`src/rtl/intdiv_pkg.sv`:
```
// Shared constants for the SRT divider result stage.
// Entry layouts are width-dependent and typedef'd by the users.
package intdiv_pkg;

    localparam int MAX_W = 64;
    localparam logic [MAX_W-1:0] QUO_DBZ = '1;

endpackage

```
`src/rtl/intdiv_sync_fifo.sv`:
```
// Small synchronous FIFO holding formatted divider responses.
// Read data is forced to zero while empty.
module intdiv_sync_fifo #(
    parameter int DEPTH = 2,
    parameter int W     = 8,
    localparam int AW   = (DEPTH > 1) ? $clog2(DEPTH) : 1,
    localparam int CW   = AW + 1
) (
    input  logic          clk,
    input  logic          rst,
    input  logic          flush,
    input  logic          push,
    input  logic [W-1:0]  wdata,
    input  logic          pop,
    output logic [W-1:0]  rdata,
    output logic          full,
    output logic [CW-1:0] count
);

    logic [W-1:0]  mem [DEPTH];
    logic [AW-1:0] wr_ptr;
    logic [AW-1:0] rd_ptr;
    logic          empty;

    assign empty = (count == '0);
    assign full  = (count == CW'(DEPTH));
    assign rdata = empty ? '0 : mem[rd_ptr];

    always_ff @(posedge clk or posedge rst) begin
        if (rst) begin
            wr_ptr <= '0;
            rd_ptr <= '0;
            count  <= '0;
        end else if (flush) begin
            wr_ptr <= '0;
            rd_ptr <= '0;
            count  <= '0;
        end else begin
            if (push)
                wr_ptr <= wr_ptr + AW'(1);
            if (pop)
                rd_ptr <= rd_ptr + AW'(1);
            count <= count + CW'(push) - CW'(pop);
        end
    end

    // Storage needs no reset; the read mux hides stale entries.
    always_ff @(posedge clk) begin
        if (push && !flush)
            mem[wr_ptr] <= wdata;
    end

endmodule

```
`src/rtl/intdiv_resp_q.sv`:
```
// Result stage for the radix-16 SRT divider: captures start context,
// formats RISC-V results (incl. divide-by-zero) and queues responses.
module intdiv_resp_q
    import intdiv_pkg::*;
#(
    parameter int D_W   = 32,
    parameter int TAG_W = 4,
    parameter int DEPTH = 2
) (
    input  logic             clk,
    input  logic             rst,
    input  logic             flush_i,
    input  logic             div_start_valid_i,
    input  logic             div_start_ready_i,
    input  logic             op_is_rem_i,
    input  logic [TAG_W-1:0] tag_i,
    input  logic [D_W-1:0]   dividend_i,
    input  logic             div_finish_valid_i,
    output logic             div_finish_ready_o,
    input  logic [D_W-1:0]   quotient_i,
    input  logic [D_W-1:0]   remainder_i,
    input  logic             divisor_is_zero_i,
    output logic             resp_valid_o,
    input  logic             resp_ready_i,
    output logic [D_W-1:0]   resp_data_o,
    output logic [TAG_W-1:0] resp_tag_o,
    output logic             resp_dbz_o,
    output logic             unexp_finish_o
);

    typedef struct packed {
        logic [D_W-1:0]   data;
        logic [TAG_W-1:0] tag;
        logic             dbz;
    } resp_entry_t;

    localparam int EW = $bits(resp_entry_t);
    localparam int CW = ((DEPTH > 1) ? $clog2(DEPTH) : 1) + 1;

    logic             start_hs;
    logic             finish_hs;
    logic             push;
    logic             pop;
    logic             full;
    logic [CW-1:0]    count;
    logic             pending;
    logic [TAG_W-1:0] ctx_tag;
    logic             ctx_rem;
    logic [D_W-1:0]   ctx_dividend;
    resp_entry_t      fmt;
    resp_entry_t      head;

    assign start_hs           = div_start_valid_i & div_start_ready_i;
    assign finish_hs          = div_finish_valid_i & div_finish_ready_o;
    assign div_finish_ready_o = ~full;
    assign push               = finish_hs & pending & ~flush_i;
    assign resp_valid_o       = (count != '0);
    assign pop                = resp_valid_o & resp_ready_i;

    // Start wins over a same-cycle finish; the finish used the old context.
    always_ff @(posedge clk or posedge rst) begin
        if (rst) begin
            pending      <= 1'b0;
            ctx_tag      <= '0;
            ctx_rem      <= 1'b0;
            ctx_dividend <= '0;
        end else if (flush_i) begin
            pending <= 1'b0;
        end else if (start_hs) begin
            pending      <= 1'b1;
            ctx_tag      <= tag_i;
            ctx_rem      <= op_is_rem_i;
            ctx_dividend <= dividend_i;
        end else if (finish_hs) begin
            pending <= 1'b0;
        end
    end

    always_ff @(posedge clk or posedge rst) begin
        if (rst)
            unexp_finish_o <= 1'b0;
        else
            unexp_finish_o <= finish_hs & ~pending & ~flush_i;
    end

    always_comb begin
        fmt     = '0;
        fmt.tag = ctx_tag;
        fmt.dbz = divisor_is_zero_i;
        if (divisor_is_zero_i)
            fmt.data = ctx_rem ? ctx_dividend : QUO_DBZ[D_W-1:0];
        else
            fmt.data = ctx_rem ? remainder_i : quotient_i;
    end

    intdiv_sync_fifo #(
        .DEPTH (DEPTH),
        .W     (EW)
    ) u_fifo (
        .clk   (clk),
        .rst   (rst),
        .flush (flush_i),
        .push  (push),
        .wdata (fmt),
        .pop   (pop),
        .rdata (head),
        .full  (full),
        .count (count)
    );

    assign resp_data_o = head.data;
    assign resp_tag_o  = head.tag;
    assign resp_dbz_o  = head.dbz;

endmodule

```
`config.mk`:
```
export PLATFORM = ihp-sg13g2
export DESIGN_NAME = intdiv_resp_q
export DESIGN_NICKNAME = d
export VERILOG_FILES = /design/src/rtl/intdiv_pkg.sv /design/src/rtl/intdiv_sync_fifo.sv /design/src/rtl/intdiv_resp_q.sv
export SDC_FILE = /design/constraint.sdc
export NUM_CORES = 1
export LEC_CHECK = 0
export BUFFER_PORTS_ARGS = -buffer_cell sg13g2_buf_2
export CAP_MARGIN = 10
export CORE_AREA = 20 20 169 172
export DETAILED_ROUTE_END_ITERATION = 12
export DIE_AREA = 0 0 189 192
export PLACE_DENSITY = 0.81
export SLEW_MARGIN = 20
export SYNTH_ARGS = -nofsm -noshare
export SYNTH_HDL_FRONTEND = slang
export SYNTH_SLANG_ARGS = --single-unit
```
`constraint.sdc`:
```
create_clock -name clk -period 0.92 [get_ports clk]
set_input_delay 0.046 -clock clk [delete_from_list [all_inputs] [get_ports clk]]
set_output_delay 0.046 -clock clk [all_outputs]
set_load 0.01 [all_outputs]
```
`ihp-sg13g2_excerpts/config.mk`:
```
# Some lines of ihp-sg13g2/config.mk
# The design's config.mk overrides what is set with ?=.
export DONT_USE_CELLS += \
sg13g2_lgcp_1 \
sg13g2_sighold \
sg13g2_slgcp_1 \
sg13g2_dfrbp_2
export IO_PLACER_V ?= Metal2
export IO_PLACER_H ?= Metal3
export CORE_MARGIN ?= 17.5
export PLACE_DENSITY ?= 0.65
export MIN_ROUTING_LAYER    ?= Metal2
export MAX_ROUTING_LAYER    ?= Metal5
```
`ihp-sg13g2_excerpts/tech.lef`:
```
# Some lines of ihp-sg13g2/lef/sg13g2_tech.lef
LAYER Metal1
  TYPE ROUTING ;
  DIRECTION HORIZONTAL ;
  PITCH 0.42 ;
  WIDTH 0.16 ;
END Metal1
LAYER Metal2
  TYPE ROUTING ;
  DIRECTION VERTICAL ;
  PITCH 0.48 ;
  WIDTH 0.20 ;
END Metal2
LAYER Metal3
  TYPE ROUTING ;
  DIRECTION HORIZONTAL ;
  PITCH 0.42 ;
  WIDTH 0.20 ;
END Metal3
LAYER Metal4
  TYPE ROUTING ;
  DIRECTION VERTICAL ;
  PITCH 0.48 ;
  WIDTH 0.20 ;
END Metal4
LAYER Metal5
  TYPE ROUTING ;
  DIRECTION HORIZONTAL ;
  PITCH 0.42 ;
  WIDTH 0.20 ;
END Metal5
# Some lines of ihp-sg13g2/lef/sg13g2_stdcell.lef
SITE CoreSite
  CLASS CORE ;
  SIZE 0.48 BY 3.78 ;
END CoreSite
```
`ihp-sg13g2_excerpts/setRC.tcl`:
```
# Some lines of ihp-sg13g2/setRC.tcl
# Resistance in kohm and capacitance in pF, per um of wire. Final timing uses extracted values instead.
set_layer_rc -layer Metal2 -resistance 2.53519E-03 -capacitance 1.69121E-04
set_layer_rc -layer Metal3 -resistance 1.54329E-03 -capacitance 1.82832E-04
set_layer_rc -layer Metal4 -resistance 6.31424E-04 -capacitance 1.66454E-04
set_layer_rc -layer Metal5 -resistance 6.84051E-04 -capacitance 8.57431E-05
set_wire_rc -signal -resistance 2.07259E-03 -capacitance 1.73072E-04
set_wire_rc -clock -resistance 2.48603E-03 -capacitance 1.44812E-04
```
`ihp-sg13g2_excerpts/cells.lib`:
```
/* An excerpt, not the whole library; the values are those that the flow read. Cells: for some kinds
   of gate, the type with the most instances after synthesis of run 1. It also covers part of the
   worst setup path after layout of run 1. Some of that path's arcs have their delay table, with
   only the index points near the path's slews and loads. Further tables are examples, with their
   first few index points only. Everything else is left out. */
/* ihp-sg13g2/lib/sg13g2_stdcell_typ_1p20V_25C.lib */
library (sg13g2_stdcell_typ_1p20V_25C) {
  delay_model : table_lookup;
  capacitive_load_unit (1,pf);
  leakage_power_unit : "1pW";
  time_unit : "1ns";
  voltage_unit : "1V";
  nom_temperature : 25;
  nom_voltage : 1.2;
  operating_conditions (sg13g2_stdcell_typ_1p20V_25C) {
    process : 1;
    temperature : 25;
    voltage : 1.2;
  }
  lu_table_template (TIMING_DELAY_7x7ds1) {
    variable_1 : input_net_transition;
    variable_2 : total_output_net_capacitance;
  }
  power_lut_template (passive_POWER_7x1ds1) {
    variable_1 : input_transition_time;
  }
  cell (sg13g2_a21oi_1) {
    area : 9.072;
    cell_leakage_power : 114.477;
    pin (Y) {
      direction : "output";
      function : "!((A1*A2)+B1)";
    }
    pin (A1) {
      direction : "input";
      capacitance : 0.00301392;
      rise_capacitance : 0.00298592;
      fall_capacitance : 0.00304192;
    }
    pin (A2) {
      direction : "input";
      capacitance : 0.00304949;
      rise_capacitance : 0.00309582;
      fall_capacitance : 0.00300316;
    }
    pin (B1) {
      direction : "input";
      capacitance : 0.00287829;
      rise_capacitance : 0.0029488;
      fall_capacitance : 0.00280779;
    }
  }
  cell (sg13g2_a21oi_2) {
    area : 14.5152;
    pin (Y) {
      direction : "output";
      function : "!((A1*A2)+B1)";
      timing () {
        related_pin : "A1";
        timing_sense : negative_unate;
        timing_type : combinational;
        cell_rise (TIMING_DELAY_7x7ds1) {
          index_1 ("0.0186, 0.0966");
          index_2 ("0.001, 0.0468, 0.078");
          values ( \
            "0.0426892, 0.17852, 0.269002", \
            "0.0672979, 0.210893, 0.301835" \
          );
        }
      }
    }
    pin (A1) {
      direction : "input";
      capacitance : 0.00581304;
      rise_capacitance : 0.00575811;
      fall_capacitance : 0.00586796;
    }
    pin (A2) {
      direction : "input";
      capacitance : 0.00608028;
      rise_capacitance : 0.00617136;
      fall_capacitance : 0.0059892;
    }
    pin (B1) {
      direction : "input";
      capacitance : 0.00564011;
      rise_capacitance : 0.00578165;
      fall_capacitance : 0.00549856;
    }
  }
  cell (sg13g2_buf_2) {
    area : 9.072;
    pin (X) {
      direction : "output";
      function : "A";
      timing () {
        related_pin : "A";
        timing_sense : positive_unate;
        timing_type : combinational;
        cell_fall (TIMING_DELAY_7x7ds1) {
          index_1 ("0.0186, 0.0966");
          index_2 ("0.001, 0.0468");
          values ( \
            "0.0610477, 0.122568", \
            "0.0973287, 0.160149" \
          );
        }
      }
    }
    pin (A) {
      direction : "input";
      capacitance : 0.00261926;
      rise_capacitance : 0.002663;
      fall_capacitance : 0.00257552;
    }
  }
  cell (sg13g2_dfrbpq_1) {
    area : 48.9888;
    cell_leakage_power : 510.516;
    pin (Q) {
      direction : "output";
      function : "IQ";
    }
    pin (CLK) {
      direction : "input";
      capacitance : 0.00276968;
      rise_capacitance : 0.00296935;
      fall_capacitance : 0.00253673;
      internal_power () {
        rise_power (passive_POWER_7x1ds1) {
          index_1 ("0.0186, 0.0966, 0.174");
          values ( \
            "0.0110468, 0.0106605, 0.0106869" \
          );
        }
      }
    }
    pin (D) {
      direction : "input";
      capacitance : 0.00141962;
      rise_capacitance : 0.00140953;
      fall_capacitance : 0.00142972;
    }
    pin (RESET_B) {
      direction : "input";
      capacitance : 0.00508666;
      rise_capacitance : 0.00509659;
      fall_capacitance : 0.00507838;
    }
    ff (IQ,IQN) {
      clear : "RESET_B'";
      clocked_on : "CLK";
      next_state : "D";
    }
  }
  cell (sg13g2_dfrbpq_2) {
    area : 50.8032;
    pin (Q) {
      direction : "output";
      function : "IQ";
      timing () {
        related_pin : "CLK";
        timing_sense : non_unate;
        timing_type : rising_edge;
        cell_fall (TIMING_DELAY_7x7ds1) {
          index_1 ("0.0186, 0.0966");
          index_2 ("0.001, 0.0468");
          values ( \
            "0.166796, 0.229169", \
            "0.204373, 0.266674" \
          );
        }
      }
    }
    pin (CLK) {
      direction : "input";
      capacitance : 0.00277906;
      rise_capacitance : 0.00297907;
      fall_capacitance : 0.00254571;
    }
    pin (D) {
      direction : "input";
      capacitance : 0.00142328;
      rise_capacitance : 0.00141333;
      fall_capacitance : 0.00143324;
    }
    pin (RESET_B) {
      direction : "input";
      capacitance : 0.00513072;
      rise_capacitance : 0.00514108;
      fall_capacitance : 0.00512209;
    }
    ff (IQ,IQN) {
      clear : "RESET_B'";
      clocked_on : "CLK";
      next_state : "D";
    }
  }
  cell (sg13g2_mux2_1) {
    area : 18.144;
    cell_leakage_power : 246.339;
    pin (X) {
      direction : "output";
      function : "(!S*A0)+(S*A1)";
    }
    pin (A0) {
      direction : "input";
      capacitance : 0.00278055;
      rise_capacitance : 0.00282301;
      fall_capacitance : 0.00273808;
    }
    pin (A1) {
      direction : "input";
      capacitance : 0.00288461;
      rise_capacitance : 0.0029269;
      fall_capacitance : 0.00284232;
    }
    pin (S) {
      direction : "input";
      capacitance : 0.00505031;
      rise_capacitance : 0.00509659;
      fall_capacitance : 0.00500403;
    }
  }
  cell (sg13g2_nand2_1) {
    area : 7.2576;
    cell_leakage_power : 81.2456;
    pin (Y) {
      direction : "output";
      function : "!(A*B)";
    }
    pin (A) {
      direction : "input";
      capacitance : 0.00288593;
      rise_capacitance : 0.00292764;
      fall_capacitance : 0.00284422;
    }
    pin (B) {
      direction : "input";
      capacitance : 0.00297812;
      rise_capacitance : 0.00309603;
      fall_capacitance : 0.0028602;
    }
  }
  cell (sg13g2_nand2b_1) {
    area : 9.072;
    pin (Y) {
      direction : "output";
      function : "!(!A_N*B)";
      timing () {
        related_pin : "A_N";
        timing_sense : positive_unate;
        timing_type : combinational;
        cell_fall (TIMING_DELAY_7x7ds1) {
          index_1 ("0.0186, 0.0966");
          index_2 ("0.001, 0.0234");
          values ( \
            "0.0626503, 0.158686", \
            "0.0948581, 0.191487" \
          );
        }
      }
    }
    pin (A_N) {
      direction : "input";
      capacitance : 0.00224218;
      rise_capacitance : 0.0022721;
      fall_capacitance : 0.00221226;
    }
    pin (B) {
      direction : "input";
      capacitance : 0.00302537;
      rise_capacitance : 0.00314371;
      fall_capacitance : 0.00290704;
    }
  }
  cell (sg13g2_o21ai_1) {
    area : 9.072;
    cell_leakage_power : 126.64;
    pin (Y) {
      direction : "output";
      function : "!((A1+A2)*B1)";
    }
    pin (A1) {
      direction : "input";
      capacitance : 0.00337155;
      rise_capacitance : 0.00346418;
      fall_capacitance : 0.00327892;
    }
    pin (A2) {
      direction : "input";
      capacitance : 0.0033406;
      rise_capacitance : 0.00352754;
      fall_capacitance : 0.00315366;
    }
    pin (B1) {
      direction : "input";
      capacitance : 0.00320963;
      rise_capacitance : 0.00329962;
      fall_capacitance : 0.00311964;
    }
  }
}
```
Use of the excerpt's cells after synthesis of run 1:

Cells by type
* dfrbpq_1: number 117, area 5731.7 um^2
* nand2_1: number 106, area 769.3 um^2
* a21oi_1: number 73, area 662.3 um^2
* o21ai_1: number 67, area 607.8 um^2
* mux2_1: number 47, area 852.8 um^2
* nand2b_1: number 39, area 353.8 um^2
* buf_2: number 18, area 163.3 um^2
* types not in the excerpt (17): number 150, area 1527.7 um^2
* total: number 617, area 10668.6 um^2

Cell delays on the worst setup path of the routed design of run 1:

Extracted parasitics: loads include the wires, and delays are computed at the effective capacitance, not at the whole load.

* path kind: reg-to-output
* clock arrival at the launching flip-flop: 0.3637 ns

Arcs
* dfrbpq_2: arc CLK->Q, transitions rise->fall, wire delay to the input 0.0000 ns, slew at the input 0.0281 ns, fanout 3, load 0.0295 pF, arc delay 0.2094 ns, arrival at the output 0.5731 ns
* buf_8: arc A->X, transitions fall->fall, wire delay to the input 0.0012 ns, slew at the input 0.0579 ns, fanout 6, load 0.0653 pF, arc delay 0.1032 ns, arrival at the output 0.6774 ns
* buf_2: arc A->X, transitions fall->fall, wire delay to the input 0.0013 ns, slew at the input 0.0400 ns, fanout 7, load 0.0316 pF, arc delay 0.1122 ns, arrival at the output 0.7909 ns
* nand2b_1: arc A_N->Y, transitions fall->fall, wire delay to the input 0.0002 ns, slew at the input 0.0604 ns, fanout 1, load 0.0090 pF, arc delay 0.1141 ns, arrival at the output 0.9053 ns
* a21oi_2: arc A1->Y, transitions fall->rise, wire delay to the input 0.0001 ns, slew at the input 0.0656 ns, fanout 1, load 0.0159 pF, arc delay 0.1032 ns, arrival at the output 1.0086 ns
* buf_2: arc A->X, transitions rise->rise, wire delay to the input 0.0005 ns, slew at the input 0.0910 ns, fanout 1, load 0.0145 pF, arc delay 0.1117 ns, arrival at the output 1.1207 ns

* arrival time: 1.1210 ns
* required time: 0.8740 ns
* slack: -0.2470 ns

==> summary.txt, run 1 <==
Taps Inserted - 0
Synth Instances - 617
Power, Total - 18100 uW
Setup tns final - -15120 ps
Commonest non-fill, non-tap cells in the layout - 169 x buf_2, 115 x dfrbpq_1, 78 x nand2_1, 74 x tiehi, 68 x dlygate4sd3_1
Filler Cells Inserted - 734
Final setup viols - 117
Max VDD drop - 17.6 mV
Clock Latency Late Sink - 370 ps
Required time worst endpoint - 870 ps
Reg2Reg Depth - 8
Slew @ Worst Pin - 266 ps
Clock sinks - 117
H-tree depth - 5
Vias/cell - 5.80
Synth Cell Area - 10700 um2
GRT overflow - 0
Clk slew on worst S/H paths - 30 ps
CP arrival - 1120 ps
Die width - 189 um
Initial Util - 0.486
Placed wire-length estimate - 18900 um
RSZ-0062 raised after global routing - yes
Distinct cells, synth - 24
Vias in the first global route - 5872
Slew Limit Fails - 0
Share of the yosys chip area belonging to registers - 0.537
GR Util All Layers - 0.105
Final #Nets - 1134
FMAX - 857 MHz
Worst setup EP type - output port
Initial detailed-routing violation count - 373
Via total after detailed routing - 6005
CTS tree - done
Worst Setup EP - resp_data_o[30]
Routed Antenna Nets - 0
Pre-CTS setup slack - -108 ps
FF+latch count, synth - 117
Critical path type - reg2out
First-pass GRT wire length - 43000 um
Final WL - 30800 um
Die H - 192 um
Longest Clk Path Bufs - 3
Max-Cap Viols - 0
Failing checks - fanout limit, setup timing
Antenna cells - 0
Largest net degree at the start of global routing - 17
IO Count - 149
Area grow syn2layout - 62.4%
Gpl congestion - 0.551
Crit path launch - u_fifo.rd_ptr
Crit path time final - 1170 ps
Cell Rows - 39
Startpoint types - flip-flop
Clk root buf - buf_8
Outcome - complete, but fails checks
Share of layout cells above drive strength 1 - 0.343
Mean Syn Cell Area - 17.3 um2
Worst Skew - 13.0 ps
RR Startpoint - u_fifo.count[0]
PortBufs - 148
Total core area - 21900 um2
Worst min path class - in2reg
Fin crit share - 1.27
Pins over their fanout limit - 1
DR pass1 iterations - 5
Leading cell type in the layout, fill and taps excluded - buf_2
Hold Slack - 12.9 ps
Pwr dens - 1040 nW/um2
Hold Vio Cnt, Final - 0
FF-to-FF End - u_fifo.mem[1][29]
Slack of the critical path - -247 ps
CTS Buf Count - 49
WHS Path Cells - 4
Yosys Warn Count - 1
Initial antenna violation count - 0
Crit path max fanout - 7
WL per Instance - 29.8 um
DRC - 0
Static Leakage - 0.497 uW
Slew HR - 0.894
Overall die area - 36300 um2
Minimum setup slack among reg-to-reg paths - -170 ps
## cells by family after synthesis
family | count (synthesis) | synth area share
AOI/OAI and AO/OA | 173 | 0.158
DFF | 117 | 0.537
muxes | 47 | 0.0799
xor gates and xnor gates | 1 | 0.00136
and+or+nand+nor | 222 | 0.166
other | 1 | 0.000680
buffers and inverters | 56 | 0.0570
## where the power goes
group | switching (uW) | total (uW) | internal [uW]
logic | 1020 | 2110 | 1090
registers | 415 | 8600 | 8180
clock network | 2190 | 7390 | 5190
## metal layers
metal | wire [um] | GRT usage | vias to the layer above
Metal3 | 11700 | 0.146 | 257
Metal2 | 17500 | 0.295 | 2800
Metal1 | - | - | 2940
Metal4 | 1600 | 0 | 8
Metal5 | 32 | 0 | -
## sequential cells by signal, summed over array words and instances, names as in the netlist
signal,cells
ctx_tag,4
ctx_dividend,32
unexp_finish_o,1
ctx_rem,1
pending,1
u_fifo.mem,74
u_fifo.wr_ptr,1
u_fifo.count,2
u_fifo.rd_ptr,1
## worst min path at each step
stage,slack [ps],startpoint,end
after floorplan,140,div_finish_valid_i,unexp_finish_o
after global placement,240,dividend_i[19],ctx_dividend[19]
after detailed placement,240,dividend_i[7],ctx_dividend[7]
after CTS,0.08,quotient_i[11],u_fifo.mem[1][16]
after global routing,20,quotient_i[31],u_fifo.mem[0][36]
final,10,quotient_i[8],u_fifo.mem[1][13]
## critical path, cell delays in order, from the launching register on
cell and delay [ps]:
dfrbpq_2 210, buf_8 100, buf_2 110, nand2b_1 110, a21oi_2 100, buf_2 110
## stage by stage
stage	cell area, um2	std cells	utilization
CTS	16600	1028	0.758
detailed placement	12900	886	0.589
global placement	12900	886	0.589
global route	17300	1035	0.790
floorplan	11200	690	-
finish	17300	1035	0.790
## synthesized netlist by cell type (all sizes together)
cell | n | area (um2)
nor2b | 34 | 312
or2 | 1 | 9.07
buf | 51 | 581
a21o | 32 | 406
nand4 | 2 | 21.8
nor2 | 36 | 261
a21oi | 73 | 662
and2 | 1 | 9.07
mux2 | 47 | 853
xnor2 | 1 | 14.5
nor3 | 1 | 9.07
nand3 | 1 | 9.07
inv | 5 | 27.2
a22oi | 1 | 10.8
nand2b | 39 | 354
nand2 | 106 | 769
o21ai | 67 | 608
tiehi | 1 | 7.26
dfrbpq | 117 | 5730
nand3b | 1 | 12.7
## layout make-up
class	instances	area (um2)	area share
Sequential cell	117	5740	0.331
Timing Repair Buffer	335	4790	0.277
Multi-Input combinational cell	443	4640	0.268
Clock buffer	50	1510	0.0872
Tie cell	74	537	0.0310
Clock inverter	11	59.9	0.00346
Inverter	5	54.4	0.00314
## timing repair
action,CTS,global route
setup buffers,14,8
hold endpoints to repair,93,1
pin swaps,41,14
setup endpoints to repair,107,119
hold buffers,67,1
resized for setup,134,66
(Power assumes the default switching activity.)
==> run 2, diff against run 1 <==
Settings changed: HOLD_SLACK_MARGIN set to 0.08, PLACE_DENSITY 0.81 to not set, PLACE_DENSITY_LB_ADDON set to 0.15.
==> run 2 against run 1 <==
  * First-iteration DRC count fell by 5.6%
  * Via count is 2.5% higher
  * Cell count is 4.7% higher
  * Sequential cell count unchanged
  * The flow still finishes with violations (fanout limit, setup timing)
  * Largest cell class unchanged
  * Non-clock buffer count grew 49
  * Clock-buffer cell count did not move
  * Sequential share of layout area shrank 1.4 points
  * Sequential power about the same
==> summary.txt, run 2 (synthesized netlist as in run 1, its figures left out) <==
WL per Instance - 28.0 um
GRT overflow - 0
Pre-CTS setup slack - -151 ps
Fin area - 18100 um2
First-pass GRT wire length - 43700 um
GR Util All Layers - 0.107
Slack of the critical path - -231 ps
Routed Antenna Nets - 0
Cell Area, Placed - 13000 um2
Required time worst endpoint - 870 ps
Die H - 192 um
Longest Clk Path Bufs - 3
Top Registers - u_fifo.mem x74, ctx_dividend x32, ctx_tag x4
Filler Cells Inserted - 711
Commonest non-fill, non-tap cells in the layout - 169 x buf_2, 114 x dfrbpq_1, 105 x dlygate4sd3_1, 74 x tiehi, 70 x nand2_1
Slew Limit Fails - 0
Final setup viols - 118
Initial detailed-routing violation count - 352
Via total after detailed routing - 6153
Worst Skew - 8.74 ps
Initial Util - 0.486
Clk root buf - buf_8
Pwr dens - 1000 nW/um2
Failing checks - fanout limit, setup timing
Power, Total - 18100 uW
FMAX - 869 MHz
Vias in the first global route - 6075
Slew HR - 0.896
Worst setup EP type - output port
CTS tree - done
Final #Nets - 1183
DRC - 0
Final WL - 30300 um
Worst min path class - in2reg
Overall die area - 36300 um2
Cell Rows - 39
PortBufs - 148
Setup tns final - -15650 ps
Clock Latency Late Sink - 370 ps
Taps Inserted - 0
Gpl congestion - 0.554
Leading cell type in the layout, fill and taps excluded - buf_2
Max-Cap Viols - 0
Largest net degree at the start of global routing - 17
Fin crit share - 1.25
Hold Vio Cnt, Final - 0
DR pass1 iterations - 4
Static Leakage - 0.459 uW
Outcome - complete, but fails checks
Placed wire-length estimate - 18400 um
Total core area - 21900 um2
Vias/cell - 5.68
CP arrival - 1110 ps
Crit path time final - 1150 ps
Slew @ Worst Pin - 261 ps
Critical path type - reg2out
Clock sinks - 117
IO Count - 149
RSZ-0062 raised after global routing - yes
Area grow syn2layout - 69.9%
CTS Buf Count - 49
Antenna cells - 0
Initial antenna violation count - 0
Pins over their fanout limit - 1
Die width - 189 um
Share of layout cells above drive strength 1 - 0.330
Max VDD drop - 40.6 mV
Startpoint types - flip-flop
H-tree depth - 5
Max FFs per register - 74
Clk slew on worst S/H paths - 20 ps
Largest Register - u_fifo.mem
Crit path max fanout - 6
==> run 2: metrics by stage <==
| step | hold slack (ps) | cells | util |
|---|---|---|---|
| 2_1_floorplan | 142 | 690 | - |
| 4_1_cts | 5.16 | 1075 | 0.798 |
| 5_1_grt | 86.0 | 1084 | 0.826 |
| 3_5_place_dp | 239 | 888 | 0.595 |
| 3_3_place_gp | 238 | 887 | 0.594 |
| 6_report | 85.4 | 1084 | 0.826 |
==> run 2: worst max-delay path, cell delays in order (launching register included) <==
cell and delay [ps]:
dfrbpq_2 190, buf_8 80, nor2_2 110, buf_8 120
buf_2 110, a21oi_1 50, buf_2 100
==> run 2: routing by layer <==
metal / vias to the layer above / wire length, um / global-route usage / share of wire
Metal2: 2897 / 17200 / 0.292 / 0.57
Metal5: - / 20 / 0 / 0.00066
Metal4: 2 / 1660 / 0.00536 / 0.055
Metal3: 237 / 11400 / 0.148 / 0.38
Metal1: 3017 / - / - / -
==> run 2: worst paths after layout <==
check,start,endpoint,slack [ps],cells past startpoint
setup / recovery,u_fifo.count[0],resp_tag_o[3],-230,6
hold / removal,flush_i,pending,90,6
setup reg to reg,u_fifo.count[0],u_fifo.mem[1][35],-170,8
hold reg to reg,u_fifo.mem[0][6],u_fifo.mem[0][6],280,2
max in group asynchronous,rst,ctx_dividend[8],230,4
min in group asynchronous,rst,unexp_finish_o,360,3
==> run 2: final cells by class <==
type / instances / area [um2] / area share
Inverter: 5 / 47.2 / 0.00260
Sequential cell: 117 / 5740 / 0.317
Timing Repair Buffer: 384 / 5610 / 0.310
Clock inverter: 11 / 59.9 / 0.00330
Tie cell: 74 / 537 / 0.0296
Clock buffer: 50 / 1510 / 0.0834
Multi-Input combinational cell: 443 / 4620 / 0.255
==> run 2: report_power, final <==
| group | switching, uW | internal, uW |
|---|---|---|
| Sequential | 412 | 8190 |
| Clock | 2110 | 5190 |
| Combinational | 1000 | 1230 |
| Total | 3530 | 14600 |
==> run 2: repair_timing <==
| item | 4_1_cts | 5_1_grt |
|---|---|---|
| hold endpoints to repair | 114 | 7 |
| resized for setup | 132 | 67 |
| hold buffers | 104 | 2 |
| setup buffers | 23 | 9 |
| pin swaps | 51 | 20 |
| setup endpoints to repair | 110 | 139 |
==> run 3, diff against run 2 <==
Settings changed: CORE_AREA 20 20 169 172 to 20 20 170 173, DIE_AREA 0 0 189 192 to 0 0 190 193, SYNTH_HIERARCHICAL set to 1.
==> run 3 against run 2 <==
  * The run still ends with fanout limit, setup timing unresolved
  * Clock power barely moved
  * Die area rose by 1.1%
  * Via count fell by 15%
  * Synthesized area rose by 0.90%
  * Sequential cell count did not move
  * Synthesized cell count fell by 13%
  * Maximum frequency fell by 10%
  * Sequential power barely moved
  * Critical path depth rose by 3
  * First-iteration DRC count fell by 41%
  * Register-to-register slack got worse by 190 ps
  * Hold slack got worse by 78 ps
  * Critical endpoint is now u_fifo/mem[1][1]
==> summary.txt, run 3 <==
Outcome - complete, but fails checks
Failing checks - fanout limit, setup timing
Static Leakage - 0.506 uW
Xor/xnor share of the synthesized area - 0.00539
Metal4 WL - 582 um
Initial detailed-routing violation count - 209
H-tree depth - 5
Metal3 routed WL - 11200 um
Setup tns final - -31030 ps
Mean Syn Cell Area - 20.0 um2
Grt Metal2 use - 0.263
Yosys top cell by area - dfrbpq_1
Initial antenna violation count - 0
Fin crit share - 1.40
Longest Clk Path Bufs - 3
Startpoint types - flip-flop
Share of the yosys chip area belonging to registers - 0.532
Clock Latency Late Sink - 370 ps
Taps Inserted - 0
Crit path max fanout - 8
FMAX - 779 MHz
Max VDD drop - 12.0 mV
Overall die area - 36700 um2
Required time worst endpoint - 1160 ps
Pre-CTS setup slack - -271 ps
Worst setup EP type - flip-flop
RSZ-0062 raised after global routing - yes
Slew @ Worst Pin - 192 ps
Most frequent cell after synthesis - dfrbpq_1
Share of layout cells above drive strength 1 - 0.353
Vias in the first global route - 5537
Critical path type - reg2reg
Metal2 wire length - 15200 um
Max-Cap Viols - 0
Hold Vio Cnt, Final - 0
Main synth FF type - dfrbpq_1
Util after Layout - 0.778
Max FFs per register - 74
CP arrival - 1530 ps
Largest net degree at the start of global routing - 17
Fin cells - 980
Via total after detailed routing - 5224
Yosys Warn Count - 4
Mux contribution to synthesized area - 0.191
DRC - 0
Vias/cell - 5.33
Cell Rows - 39
Slew Limit Fails - 0
Worst Skew - 12.4 ps
Area grow syn2layout - 59.5%
Top cells by area, synth - dfrbpq_1 53%, mux2_1 17%, a21oi_1 7.2%
WL per Instance - 27.5 um
Clk slew on worst S/H paths - 20 ps
Commonest non-fill, non-tap cells in the layout - 165 x buf_2, 114 x dfrbpq_1, 98 x mux2_1, 85 x dlygate4sd3_1, 79 x buf_8
Top Registers - u_fifo/mem x74, ctx_dividend x32, ctx_tag x4
Final WL - 27000 um
CTS tree - done
Synth Cell Area - 10800 um2
Pins over their fanout limit - 1
Routed Antenna Nets - 0
Placed Cells - 813
Seq. cell area - 5740 um2
IO Count - 149
Synth Instances - 539
Distinct cells, synth - 24
Largest family of logic cells by synthesized area - multiplexers
CTS Buf Count - 49
Global route hottest layer - Metal2
Metal3 usage in global routing - 0.145
Leading cell type in the layout, fill and taps excluded - buf_2
Slew HR - 0.924
Die H - 193 um
Clk root buf - buf_8
Gpl congestion - 0.580
Total core area - 22100 um2
Largest Register - u_fifo/mem
Crit path time final - 1280 ps
Simple-gate share of the synthesized area - 0.121
Antenna cells - 0
FF+latch count, synth - 117
Clock sinks - 117
Area fraction in compound gates after synthesis - 0.0870
Hold Slack - 7.13 ps
Placed wire-length estimate - 18000 um
First-pass GRT wire length - 40400 um
Slack of the critical path - -364 ps
Post-synth top cells - 117 x dfrbpq_1, 98 x mux2_1, 85 x a21oi_1, 55 x nand2b_1, 40 x nand2_1
GRT overflow - 0
Final #Nets - 1079
Worst min path class - in2reg
PortBufs - 148
GR Util All Layers - 0.0984
Share of the synthesized area in the top cell type - 0.532
Pwr dens - 1210 nW/um2
Initial Util - 0.488
Metal4 usage - 0.000868
Filler Cells Inserted - 794
DR pass1 iterations - 4
Die width - 190 um
Multi-input logic area - 4600 um2
Final setup viols - 115
run 3: final cells by class:
type | count | area share
Tie cell | 74 | 0.0313
Inverter | 7 | 0.00254
Timing Repair Buffer | 344 | 0.273
Sequential cell | 117 | 0.334
Clock inverter | 11 | 0.00349
Clock buffer | 50 | 0.0880
Multi-Input combinational cell | 377 | 0.268
run 3: worst paths after layout:
path,from,endpoint,slack (ps),cells past startpoint
worst max-delay path,u_fifo/count[1],u_fifo/mem[1][1],-360,9
worst min-delay path,div_finish_valid_i,unexp_finish_o,7,5
worst max register to register,u_fifo/count[1],u_fifo/mem[1][1],-360,9
worst min register to register,u_fifo/mem[0][16],u_fifo/mem[0][16],310,1
max in group asynchronous,rst,ctx_tag[2],270,5
min in group asynchronous,rst,pending,370,3
run 3: what timing repair did:
action	4_1_cts	5_1_grt
hold buffers	84	1
pin swaps	21	1
setup buffers	19	6
resized for setup	101	15
endpoints found under the hold margin	100	2
endpoints found under the setup margin	115	117
run 3: where the power goes:
group	internal (uW)	switching, uW
Combinational	2900	2020
Sequential	8230	403
Clock	5190	2090
run 3: cells by family after synthesis:
| kind of cell | count (synthesis) |
|---|---|
| muxes | 112 |
| AOI/OAI and AO/OA | 103 |
| other | 1 |
| buffers and inverters | 44 |
| xor gates and xnor gates | 4 |
| and+or+nand+nor | 158 |
| DFF | 117 |
run 3: worst max-delay path, cell delays in order, from the launching register on:
cell and delay (ps):
dfrbpq_1 170, nor2b_2 90, nand2b_2 120, nor3_2 140, buf_1 100, nand3b_1 100, buf_1 110, buf_8 100
buf_8 90, mux2_2 140
run 3: per-layer routing:
layer / up-vias / share of wire
Metal5: - / 0
Metal4: 0 / 0.022
Metal3: 116 / 0.42
Metal2: 2370 / 0.56
Metal1: 2738 / -
run 3: per-stage QoR:
stage / area [um2] / power [uW]
after global placement: 13200 / 12000
after floorplan: 11300 / 10400
after detailed placement: 13200 / 12100
after CTS: 17100 / 20700
after global routing: 17200 / 21600
final: 17200 / 20800
